**config.mk**
```make
export PLATFORM = asap7
export DESIGN_NAME = hit_or_ts
export DESIGN_NICKNAME = d
export VERILOG_FILES = /design/src/rtl/hit_or_ts_pkg.sv /design/src/rtl/hit_or_ts_fifo.sv /design/src/rtl/hit_or_ts.sv
export SDC_FILE = /design/constraint.sdc
export NUM_CORES = 1
export LEC_CHECK = 0
export ABC_AREA = 1
export BUFFER_PORTS_ARGS = -buffer_cell BUFx2_ASAP7_75t_R
export CORE_ASPECT_RATIO = 1.5
export CORE_MARGIN = 1
export CORE_UTILIZATION = 43
export CORNER = TC
export DETAILED_ROUTE_END_ITERATION = 8
export PLACE_DENSITY = 0.72
export SYNTH_ARGS = -nofsm -noshare
export SYNTH_HDL_FRONTEND = slang
export SYNTH_HIERARCHICAL = 1
export SYNTH_MINIMUM_KEEP_SIZE = 0
export SYNTH_SLANG_ARGS = --single-unit
export TNS_END_PERCENT = 20
```
**constraint.sdc**
```tcl
# times in ps, capacitances in fF
create_clock -name BUS_CLK -period 370 [get_ports BUS_CLK]
set_clock_uncertainty 10 [all_clocks]
set_input_delay 74 -clock BUS_CLK [delete_from_list [all_inputs] [get_ports BUS_CLK]]
set_output_delay 74 -clock BUS_CLK [all_outputs]
set_load 1 [all_outputs]
```
**src/rtl/hit_or_ts_pkg.sv**
```systemverilog
// Shared field widths, limits and word layout for the HIT_OR time-stamper.
package hit_or_ts_pkg;

    localparam int ID_W   = 4;
    localparam int TS_W   = 16;
    localparam int TOT_W  = 12;
    localparam int WORD_W = ID_W + TS_W + TOT_W;

    localparam logic [TOT_W-1:0] TOT_MAX  = 12'hFFF;
    localparam logic [TS_W-1:0]  MARK_TS  = 16'h0000;
    localparam logic [TOT_W-1:0] MARK_TOT = 12'h000;

    typedef struct packed {
        logic [ID_W-1:0]  id;
        logic [TS_W-1:0]  ts;
        logic [TOT_W-1:0] tot;
    } hit_word_t;

    function automatic logic [TOT_W-1:0] tot_inc(input logic [TOT_W-1:0] t);
        return (t == TOT_MAX) ? t : t + 12'd1;
    endfunction

endpackage

```
**src/rtl/hit_or_ts_fifo.sv**
```systemverilog
// Synchronous first-word-fall-through FIFO; push accepted when full if a pop
// happens in the same cycle.
module hit_or_ts_fifo #(
    parameter int DEPTH = 16,
    parameter int W     = 32
) (
    input  logic         clk,
    input  logic         rst,
    input  logic         push,
    input  logic         pop,
    input  logic [W-1:0] wdata,
    output logic [W-1:0] rdata,
    output logic         empty,
    output logic         full
);

    localparam int AW = $clog2(DEPTH);

    logic [W-1:0]  mem [DEPTH];
    logic [AW-1:0] wr_ptr;
    logic [AW-1:0] rd_ptr;
    logic [AW:0]   cnt;
    logic          do_push;
    logic          do_pop;

    assign empty   = (cnt == '0);
    assign full    = (cnt == (AW+1)'(DEPTH));
    assign do_pop  = pop & ~empty;
    assign do_push = push & (~full | do_pop);
    assign rdata   = empty ? '0 : mem[rd_ptr];

    always_ff @(posedge clk) begin
        if (do_push) begin
            mem[wr_ptr] <= wdata;
        end
    end

    always_ff @(posedge clk) begin
        if (rst) begin
            wr_ptr <= '0;
            rd_ptr <= '0;
            cnt    <= '0;
        end else begin
            if (do_push) wr_ptr <= wr_ptr + 1'b1;
            if (do_pop)  rd_ptr <= rd_ptr + 1'b1;
            if (do_push && !do_pop)      cnt <= cnt + 1'b1;
            else if (do_pop && !do_push) cnt <= cnt - 1'b1;
        end
    end

endmodule

```
**src/rtl/hit_or_ts.sv**
```systemverilog
// HIT_OR time-over-threshold word generator with output FIFO.
// Optional wrap marker words: define HIT_OR_TS_WRAP_MARKER_EN.
module hit_or_ts
    import hit_or_ts_pkg::*;
#(
    parameter logic [ID_W-1:0] DATA_IDENTIFIER = 4'b0101,
    parameter int              DEPTH           = 16
) (
    input  logic              BUS_CLK,
    input  logic              BUS_RST,
    input  logic              HIT_IN,
    input  logic              ENABLE,
    input  logic              FIFO_READ,
    output logic              FIFO_EMPTY,
    output logic [WORD_W-1:0] FIFO_DATA,
    output logic [7:0]        LOST_CNT
);

    logic [2:0]       sync;
    logic             hit_s;
    logic             hit_d;
    logic             rise;
    logic             fall;
    logic [TS_W-1:0]  ts;
    logic [TS_W-1:0]  ts_cap;
    logic [TOT_W-1:0] tot;
    logic [7:0]       lost;
    logic             hit_push;
    logic             push;
    logic             full;
    hit_word_t        word;

    assign hit_s    = sync[2];
    assign rise     = hit_s & ~hit_d;
    assign fall     = ~hit_s & hit_d;
    assign hit_push = fall & ENABLE;

    always_ff @(posedge BUS_CLK) begin
        if (BUS_RST) begin
            sync   <= '0;
            hit_d  <= 1'b0;
            ts     <= '0;
            ts_cap <= '0;
            tot    <= '0;
        end else begin
            sync  <= {sync[1:0], HIT_IN};
            hit_d <= hit_s;
            ts    <= ts + 16'd1;
            if (rise) begin
                ts_cap <= ts;
                tot    <= 12'd1;
            end else if (hit_s) begin
                tot <= tot_inc(tot);
            end
        end
    end

`ifdef HIT_OR_TS_WRAP_MARKER_EN
    logic wrap;
    logic pend;
    logic mark_push;

    assign wrap      = (ts == '1);
    // A marker colliding with a hit word is deferred one cycle.
    assign mark_push = (wrap & ~hit_push) | pend;
    assign push      = hit_push | mark_push;

    always_ff @(posedge BUS_CLK) begin
        if (BUS_RST) pend <= 1'b0;
        else         pend <= wrap & hit_push;
    end

    always_comb begin
        word = '{DATA_IDENTIFIER, MARK_TS, MARK_TOT};
        if (hit_push) word = '{DATA_IDENTIFIER, ts_cap, tot};
    end
`else
    assign push = hit_push;

    always_comb begin
        word = '{DATA_IDENTIFIER, ts_cap, tot};
    end
`endif

    always_ff @(posedge BUS_CLK) begin
        if (BUS_RST) begin
            lost <= '0;
        end else if (push && full && !FIFO_READ && lost != 8'hFF) begin
            lost <= lost + 8'd1;
        end
    end

    assign LOST_CNT = lost;

    hit_or_ts_fifo #(
        .DEPTH (DEPTH),
        .W     (WORD_W)
    ) u_fifo (
        .clk   (BUS_CLK),
        .rst   (BUS_RST),
        .push  (push),
        .pop   (FIFO_READ),
        .wdata (word),
        .rdata (FIFO_DATA),
        .empty (FIFO_EMPTY),
        .full  (full)
    );

endmodule
```
**asap7_excerpts/config.mk**
```make
# From asap7/config.mk (excerpt)
# The design's config.mk overrides what is set with ?=.
export DONT_USE_CELLS          = *x1p*_ASAP7* *xp*_ASAP7*
export DONT_USE_CELLS          += SDF* ICG*
export IO_PLACER_H             ?= M4
export IO_PLACER_V             ?= M5
export MIN_ROUTING_LAYER       ?= M2
export MIN_CLK_ROUTING_LAYER   ?= M4
export MAX_ROUTING_LAYER       ?= M7
```
**asap7_excerpts/tech.lef**
```lef
# From asap7/lef/asap7_tech_1x_201209.lef (excerpt)
LAYER M2
  TYPE ROUTING ;
  DIRECTION HORIZONTAL ;
  WIDTH 0.018 ;
  PITCH 0.045 0.036 ;
END M2
LAYER M3
  TYPE ROUTING ;
  DIRECTION VERTICAL ;
  PITCH 0.036 ;
  WIDTH 0.018 ;
END M3
LAYER M4
  TYPE ROUTING ;
  DIRECTION HORIZONTAL ;
  PITCH 0.048 ;
  WIDTH 0.024 ;
END M4
LAYER M5
  TYPE ROUTING ;
  DIRECTION VERTICAL ;
  PITCH 0.048 ;
  WIDTH 0.024 ;
END M5
LAYER M6
  TYPE ROUTING ;
  DIRECTION HORIZONTAL ;
  PITCH 0.064 ;
  WIDTH 0.032 ;
END M6
LAYER M7
  TYPE ROUTING ;
  DIRECTION VERTICAL ;
  PITCH 0.064 ;
  WIDTH 0.032 ;
  TYPE ROUTING ;
  DIRECTION VERTICAL ;
END M7
# From asap7/lef/asap7sc7p5t_28_R_1x_220121a.lef (excerpt)
SITE asap7sc7p5t
  CLASS CORE ;
  SIZE 0.054 BY 0.270 ;
END asap7sc7p5t
```
**asap7_excerpts/setRC.tcl**
```tcl
# From asap7/setRC.tcl (excerpt)
# Resistance in kohm and capacitance in fF, per um of wire. Final timing uses extracted values instead.
set_layer_rc -layer M2 -resistance 4.62311E-02 -capacitance 1.84542E-01
set_layer_rc -layer M3 -resistance 3.63251E-02 -capacitance 1.53955E-01
set_layer_rc -layer M4 -resistance 2.03083E-02 -capacitance 1.89434E-01
set_layer_rc -layer M5 -resistance 1.93005E-02 -capacitance 1.71593E-01
set_layer_rc -layer M6 -resistance 1.18619E-02 -capacitance 1.76146E-01
set_layer_rc -layer M7 -resistance 1.25311E-02 -capacitance 1.47030E-01
set_wire_rc -signal -resistance 3.23151E-02 -capacitance 1.73323E-01
set_wire_rc -clock -resistance 5.13971E-02 -capacitance 1.44549E-01
```
**asap7_excerpts/cells.lib**
```liberty
/* Excerpt of the cell library that the flow read, with its values unchanged. It holds, for a
   selection of cell families, the type with the most instances after synthesis. Some cells of the
   worst setup path after layout are included. Delay tables are given for some arcs of that path. Of
   an arc's conditions, only those that set its delay on the path are kept. Further tables are
   examples, with their first few index points only. Units and nominal conditions, the same in each
   file, are given once. Other cells, attributes and tables are omitted. */
/* asap7/lib/NLDM/asap7sc7p5t_AO_RVT_TT_nldm_211120.lib.gz */
library (asap7sc7p5t_AO_RVT_TT_nldm_211120) {
  delay_model : table_lookup;
  capacitive_load_unit (1,ff);
  leakage_power_unit : "1pW";
  time_unit : "1ps";
  voltage_unit : "1V";
  input_threshold_pct_fall : 50;
  input_threshold_pct_rise : 50;
  nom_temperature : 25;
  nom_voltage : 0.7;
  output_threshold_pct_fall : 50;
  output_threshold_pct_rise : 50;
  slew_lower_threshold_pct_fall : 10;
  slew_lower_threshold_pct_rise : 10;
  slew_upper_threshold_pct_fall : 90;
  slew_upper_threshold_pct_rise : 90;
  operating_conditions (PVT_0P7V_25C) {
    process : 1;
    temperature : 25;
    voltage : 0.7;
  }
  lu_table_template (delay_template_7x7_x1) {
    variable_1 : input_net_transition;
    variable_2 : total_output_net_capacitance;
  }
  cell (AO21x1_ASAP7_75t_R) {
    area : 0.08748;
    leakage_power () {
      value : 121.333;
    }
    pin (Y) {
      direction : output;
      function : "(A1 * A2) + (B)";
      timing () {
        related_pin : "B";
        timing_sense : positive_unate;
        timing_type : combinational;
        when : "(!A1 * A2)";
        cell_fall (delay_template_7x7_x1) {
          index_1 ("5, 10, 20, 40, 80, 160, 320");
          index_2 ("0.72, 1.44, 2.88, 5.76, 11.52, 23.04, 46.08");
          values ( \
            "20.81, 23.8612, 29.1279, 38.7999, 57.5879, 94.9455, 169.559", \
            "22.0584, 25.1099, 30.3734, 40.0511, 58.8442, 96.2096, 170.819", \
            "24.6174, 27.6486, 32.9208, 42.6057, 61.4042, 98.7667, 173.379", \
            "28.9417, 32.0751, 37.433, 47.1668, 65.987, 103.329, 177.942", \
            "35.149, 38.4277, 43.9538, 53.8348, 72.8262, 110.203, 184.794", \
            "44.1108, 47.6239, 53.3742, 63.4855, 82.4563, 120.003, 194.66", \
            "57.3373, 61.3034, 67.5283, 77.9373, 96.9572, 134.506, 209.271" \
          );
        }
      }
    }
    pin (A1) {
      direction : input;
      capacitance : 0.556025;
    }
    pin (A2) {
      direction : input;
      capacitance : 0.57002;
    }
    pin (B) {
      direction : input;
      capacitance : 0.570737;
    }
  }
}
/* asap7/lib/NLDM/asap7sc7p5t_INVBUF_RVT_TT_nldm_220122.lib.gz */
library (asap7sc7p5t_INVBUF_RVT_TT_nldm_211120) {
  lu_table_template (delay_template_7x7_x1) {
    variable_1 : input_net_transition;
    variable_2 : total_output_net_capacitance;
  }
  cell (BUFx2_ASAP7_75t_R) {
    area : 0.0729;
    pin (Y) {
      direction : output;
      function : "A";
      timing () {
        related_pin : "A";
        timing_sense : positive_unate;
        timing_type : combinational;
        cell_rise (delay_template_7x7_x1) {
          index_1 ("5, 10, 20, 40, 80, 160, 320");
          index_2 ("1.44, 2.88, 5.76, 11.52, 23.04, 46.08, 92.16");
          values ( \
            "17.1391, 20.4947, 26.5415, 38.1179, 60.9729, 106.576, 197.685", \
            "18.9382, 22.2233, 28.3809, 39.8884, 62.7182, 108.327, 199.436", \
            "22.2077, 25.515, 31.5351, 43.0399, 65.9169, 111.526, 202.637", \
            "27.6291, 31.04, 37.1229, 48.6769, 71.4952, 117.088, 208.215", \
            "34.9755, 38.488, 44.615, 56.2311, 79.1033, 124.755, 215.846", \
            "44.65, 48.4698, 54.6971, 66.3408, 89.2373, 135.164, 226.117", \
            "56.8816, 61.3067, 67.9985, 79.7046, 102.412, 148.057, 239.265" \
          );
        }
      }
    }
    pin (A) {
      direction : input;
      capacitance : 0.534279;
    }
  }
}
/* asap7/lib/NLDM/asap7sc7p5t_SEQ_RVT_TT_nldm_220123.lib */
library (asap7sc7p5t_SEQ_RVT_TT_nldm_220123) {
  power_lut_template (passive_power_template_7x1) {
    variable_1 : input_transition_time;
  }
  cell (DFFHQNx1_ASAP7_75t_R) {
    area : 0.2916;
    leakage_power () {
      value : 229.737;
    }
    pin (QN) {
      direction : output;
      function : "IQN";
    }
    pin (CLK) {
      direction : input;
      capacitance : 0.474736;
      internal_power () {
        when : "(!D * !QN)";
        fall_power (passive_power_template_7x1) {
          index_1 ("5, 10");
          values ( \
            "0.573837, 0.570405" \
          );
        }
      }
    }
    pin (D) {
      direction : input;
      capacitance : 0.558822;
    }
    ff (IQN,IQNN) {
      clocked_on : "CLK";
      next_state : "!D";
    }
  }
}
/* asap7/lib/NLDM/asap7sc7p5t_SIMPLE_RVT_TT_nldm_211120.lib.gz */
library (asap7sc7p5t_SIMPLE_RVT_TT_nldm_211120) {
  cell (NAND2x1_ASAP7_75t_R) {
    area : 0.08748;
    leakage_power () {
      value : 91.2355;
    }
    pin (Y) {
      direction : output;
      function : "(!A) + (!B)";
    }
    pin (A) {
      direction : input;
      capacitance : 0.990183;
    }
    pin (B) {
      direction : input;
      capacitance : 0.990331;
    }
  }
}
```
Use of the excerpt's cells after synthesis
{ "synth_cells_by_type": {"columns": ["lib_cell", "n", "total_area_um2"], "rows": [
  ["AO21x1", 726, 63.510],
  ["DFFHQNx1", 585, 170.586],
  ["NAND2x1", 422, 36.917],
  ["BUFx2", 228, 16.621],
  ["types not in the excerpt (27)", 1025, 101.141],
  ["all cells", 2986, 388.776]
]} }

Slew, load and delay along the final worst setup path
Extracted parasitics: loads include the wires, and delays are computed at the effective capacitance, not at the whole load.
{ "layout_path_start": {"path_kind": "reg-to-output", "launch_clock_arrival_ps": 103.7} }
{ "layout_arcs": {"columns": ["lib_cell", "arc", "edges", "input_wire_delay_ps", "in_slew_ps", "load_fF", "arc_delay_ps"], "rows": [
  ["DFFHQNx3", "CLK -> QN", "rise -> rise", 0.0, 18.6, 8.48, 82.0],
  ["INVx6", "A -> Y", "rise -> fall", 0.6, 47.5, 11.10, 19.7],
  ["BUFx10", "A -> Y", "fall -> fall", 3.1, 27.5, 35.58, 32.2],
  ["AO21x1", "A1 -> Y", "fall -> fall", 25.4, 84.9, 0.68, 37.9],
  ["AO21x1", "B -> Y", "fall -> fall", 0.1, 11.4, 0.67, 22.2],
  ["AO21x1", "A1 -> Y", "fall -> fall", 0.1, 9.7, 0.59, 20.5],
  ["AO21x1", "A1 -> Y", "fall -> fall", 0.0, 10.8, 1.29, 23.8],
  ["AOI21x1", "A1 -> Y", "fall -> rise", 0.2, 15.7, 0.82, 12.7],
  ["BUFx2", "A -> Y", "rise -> rise", 0.1, 22.5, 1.16, 22.2]
]} }
{ "layout_path_end": {"arrival_time_ps": 406.4, "required_ps": 286.0, "slack_ps": -120.4} }

==> reports/results.env <==
WORSTPATHMAXFANOUT=45
SEQPWRFRAC=0.430
FRACTION_OF_LAYOUT_CELLS_WITH_A_SIZE_SUFFIX_ABOVE_1=0.248
CLOCKROOTBUFFER='BUFx8_ASAP7_75t_R'
REGAREA_UM2=171
MULTI_INPUT_COMB_AREA_UM2=192
VIA_COUNT=25611
FINALSETUPVIOLATIONS=33
TOTAL_DIE_AREA_UM2=1030
END_KIND='output port'
NETLIST.AREA_LEADER.SHARE=0.439
POST_SYN_AREA_UM2=389
CRITICAL_PATH_REQUIRED_PS=286
STARTPOINT_TYPE='flip-flop'
CLKSINKCOUNT=585
POWER.SHARE.COMBINATIONAL=0.274
ANT_NETS=0
TIGHTEST_SLEW_PS=165
SYNTH_CELL_TYPE_COUNT=31
POSTSYNTHAREAPERCELL_UM2=0.130
MIN_FROM='HIT_IN'
PLACE_CONGESTION=0.569
YS_SEQ_ELEMENTS=585
VIOLATIONS_IN_THE_FINAL_REPORTS='setup timing'
IO-PIN-COUNT=46
GRT_PASS1_VIAS=22985
TIMING.FINAL.WS_SETUP_PS=-120
NUM_ROWS=136
GRT_MOST_USED_LAYER='M2'
DP_HPWL_UM=5320
GRTUSAGEM3=0.207
INTPOWER_mW=3.26
START_UTIL=0.432
CTS.CLK_SLEW.WORST_PATHS_PS=19
CRITPATHKIND='reg -> out'
FILLCELLCOUNT=4348
FINAL_INSTANCE_COUNT_WITHOUT_FILLER_CELLS=3234
GRT_OVERFLOW=0
DRC=0
MAX_CAP_VIOL_COUNT=0
FIN_CRIT_SH=1.33
CTS-HTREE-LEVELS=1
WIRE_LENGTH_OF_THE_FIRST_GLOBAL_ROUTING_PASS_UM=12600
SYNTH.TOP_CELLS.BY_AREA='DFFHQNx1_ASAP7_75t_R, AO21x1_ASAP7_75t_R, OA21x2_ASAP7_75t_R'
DIE_WIDTH_UM=26.6
FIRST_PASS_ITERS=4
FINALCRITICALPERIOD_PS=490
P_SWITCHING_mW=1.36
VDD_IR_DROP_MAX_mV=5.23
CTS_TREE='built'
DRT_VIA_DENSITY=7.92
YS.WARNINGS.COUNT=33
DETAIL_ROUTE.WL_PER_CELL_UM=2.55
FINALMAXSLEWVIOLATIONS=0
PLACEDCELLCOUNT=3171
NUM_CTS_BUFFERS=29
POWER_DENSITY_nW_PER_UM2=11200
GR-USAGE-ALL-LAYERS=0.0939
REPORT.FINAL.HOLD_VIOL_COUNT=0
YOSYS.AREA.TOP_TYPE='DFFHQNx1_ASAP7_75t_R'
RUN_STATUS='complete, but fails checks'
SW_FRAC=0.295
GRT.M4_USAGE=0.0111
AREA_GROWTH_SYN_TO_LAYOUT_PCT=6.13
DPL-INSTANCE-AREA_UM2=396
SETUP_REPAIR_AFTER_GLOBAL_ROUTING_MISSED_ITS_MARGIN='yes'
CTS_BUFFER_DEPTH=3
DIODES=0
DRT-TOTAL-WL_UM=8260
CORE_UM2=900
INSERTION_DELAY_PS=106
DESIGN.FINAL.NETS=2945
FINAL_AREA_UM2=413
POWER.STATIC_LEAKAGE_nW=449
GRT_START_MAX_NET_PINS=65
CP_DATA_ARRIVAL_TIME_PS=406
DRT_FIRST_ITER_VIOLATIONS=563
PLACE_WORST_SETUP_SLACK_PS=-5.57
HOLD_PATH.CLASS='in -> reg'
SEQ_AREA_FRAC_SYNTH=0.439
GRT_UTIL_M2=0.223
PWR-SHARE-CLK=0.297
DIE_HEIGHT_UM=38.8
R2R_SLACK_PS=8
SLEW_HEADROOM=0.485
SYNTHCELLS=2986
PLACEMENT.IO_BUFFERS=45
FMAX_MHz=2040
R2R-START='u_fifo/cnt[3]'
[flip-flops by register name, summed over array words and instances, names as in the netlist, named ones only]
register / cells
hit_d: 1
u_fifo/cnt: 5
ts: 16
sync: 3
u_fifo/wr_ptr: 4
tot: 12
LOST_CNT: 8
u_fifo/mem: 512
ts_cap: 16
u_fifo/rd_ptr: 4
[final cells by class]
cell class,instances,share of cell area
Clock buffer,45,0.0291
Tie cell,4,0.000424
Inverter,82,0.00915
Sequential cell,585,0.414
Tap cell,272,0.0192
Timing Repair Buffer,205,0.0587
Clock inverter,9,0.00353
Multi-Input combinational cell,2032,0.466
[critical path, stage by stage, from the launching register on]
cell	delay, ps
DFFHQNx3_ASAP7_75t_R	82
INVx6_ASAP7_75t_R	20
BUFx10_ASAP7_75t_R	32
AO21x1_ASAP7_75t_R	38
AO21x1_ASAP7_75t_R	22
AO21x1_ASAP7_75t_R	21
AO21x1_ASAP7_75t_R	24
AOI21x1_ASAP7_75t_R	13
BUFx2_ASAP7_75t_R	22
[final timing paths]
kind | to | cells after the start
setup / recovery | FIFO_DATA[5] | 8
hold / removal | sync[0] | 4
setup reg to reg | u_fifo/mem[12][27] | 10
hold reg to reg | sync[1] | 1
[metal layers]
layer	wire length [um]	vias to the layer above
M5	97	0
M1	-	9900
M7	0	-
M2	3220	14473
M4	628	76
M6	0	0
M3	4320	1162
[through the flow]
stage	hold slack (ps)	TNS [ps]	power, mW	utilization
after floorplan	38.9	0	2.98	-
after global placement	39.1	-15.6	3.27	0.440
after detailed placement	39.2	-22.4	3.27	0.440
after CTS	6.09	-3494	4.60	0.456
after global routing	6.38	-3963	4.75	0.458
final	15.0	-3529	4.63	0.458
[repair_timing]
item | 4_1_cts | 5_1_grt
hold buffers | 3 | 0
pin swaps | 0 | 19
setup endpoints to repair | 33 | 61
cloned | 0 | 2
endpoints found under the hold margin | 3 | 0
resized for setup | 11 | 33
setup buffers | 0 | 4
[cells in the final DEF, fill, tap and decap left out, drive strengths merged, types with 2 or more instances in the layout]
| cell | netlist | layout |
|---|---|---|
| BUF | 285 | 250 |
| TIEHI | 1 | 2 |
| AND2 | 16 | 16 |
| TIELO | 1 | 2 |
| AND3 | 17 | 17 |
| AO21 | 727 | 727 |
| NAND3 | 2 | 2 |
| XOR2 | 9 | 9 |
| CKINVDC | 0 | 2 |
| AOI21 | 194 | 194 |
| OA21 | 421 | 421 |
| NAND2 | 436 | 436 |
| INV | 82 | 89 |
| OAI21 | 8 | 8 |
| OR5 | 4 | 4 |
| OR3 | 2 | 2 |
| NOR3 | 2 | 2 |
| NOR2 | 190 | 190 |
| DFFHQN | 585 | 585 |
[Yosys cell counts]
| cell | count |
|---|---|
| OAI21x1_ASAP7_75t_R | 8 |
| XOR2x2_ASAP7_75t_R | 9 |
| AND4x1_ASAP7_75t_R | 1 |
| OA21x2_ASAP7_75t_R | 421 |
| NAND2x2_ASAP7_75t_R | 14 |
| BUFx2_ASAP7_75t_R | 228 |
| NAND2x1_ASAP7_75t_R | 422 |
| AO21x1_ASAP7_75t_R | 726 |
| DFFHQNx1_ASAP7_75t_R | 585 |
| TIEHIx1_ASAP7_75t_R | 1 |
| OR5x1_ASAP7_75t_R | 4 |
| BUFx3_ASAP7_75t_R | 40 |
| NOR3x2_ASAP7_75t_R | 1 |
| OA211x2_ASAP7_75t_R | 1 |
| AO21x2_ASAP7_75t_R | 1 |
| INVx2_ASAP7_75t_R | 2 |
| AOI21x1_ASAP7_75t_R | 194 |
| AND3x1_ASAP7_75t_R | 17 |
| NOR2x1_ASAP7_75t_R | 186 |
| FAx1_ASAP7_75t_R | 1 |
| AND2x2_ASAP7_75t_R | 15 |
| NAND3x1_ASAP7_75t_R | 2 |
| TIELOx1_ASAP7_75t_R | 1 |
| NOR3x1_ASAP7_75t_R | 1 |
| AOI211x1_ASAP7_75t_R | 1 |
| BUFx6f_ASAP7_75t_R | 1 |
| INVx1_ASAP7_75t_R | 80 |
| NOR2x2_ASAP7_75t_R | 4 |
| AND2x4_ASAP7_75t_R | 1 |
| BUFx4f_ASAP7_75t_R | 16 |
| OR3x1_ASAP7_75t_R | 2 |
[kinds of logic (layout without fill, tap and decap cells)]
group,count (synthesis),in the layout,share of synthesized area
AO/OA/AOI/OAI,1352,1352,0.335
XOR/XNOR,9,9,0.00371
adder cells (fa/ha/maj),1,1,0.000525
buffers and inverters,367,341,0.0662
flip-flops,585,585,0.439
other,2,4,0.000225
AND/OR/NAND/NOR,670,670,0.155
[power groups by stage]
stage               clock network, mW  logic [mW]  registers [mW]
detailed placement                  0        1.22            2.06
floorplan                           0       0.925            2.05
global route                     1.43        1.33            1.99
global placement                    0        1.21            2.05
CTS                              1.38        1.23            1.99
finish                           1.37        1.27            1.99
Note: power is estimated with default switching activity, not from simulation.
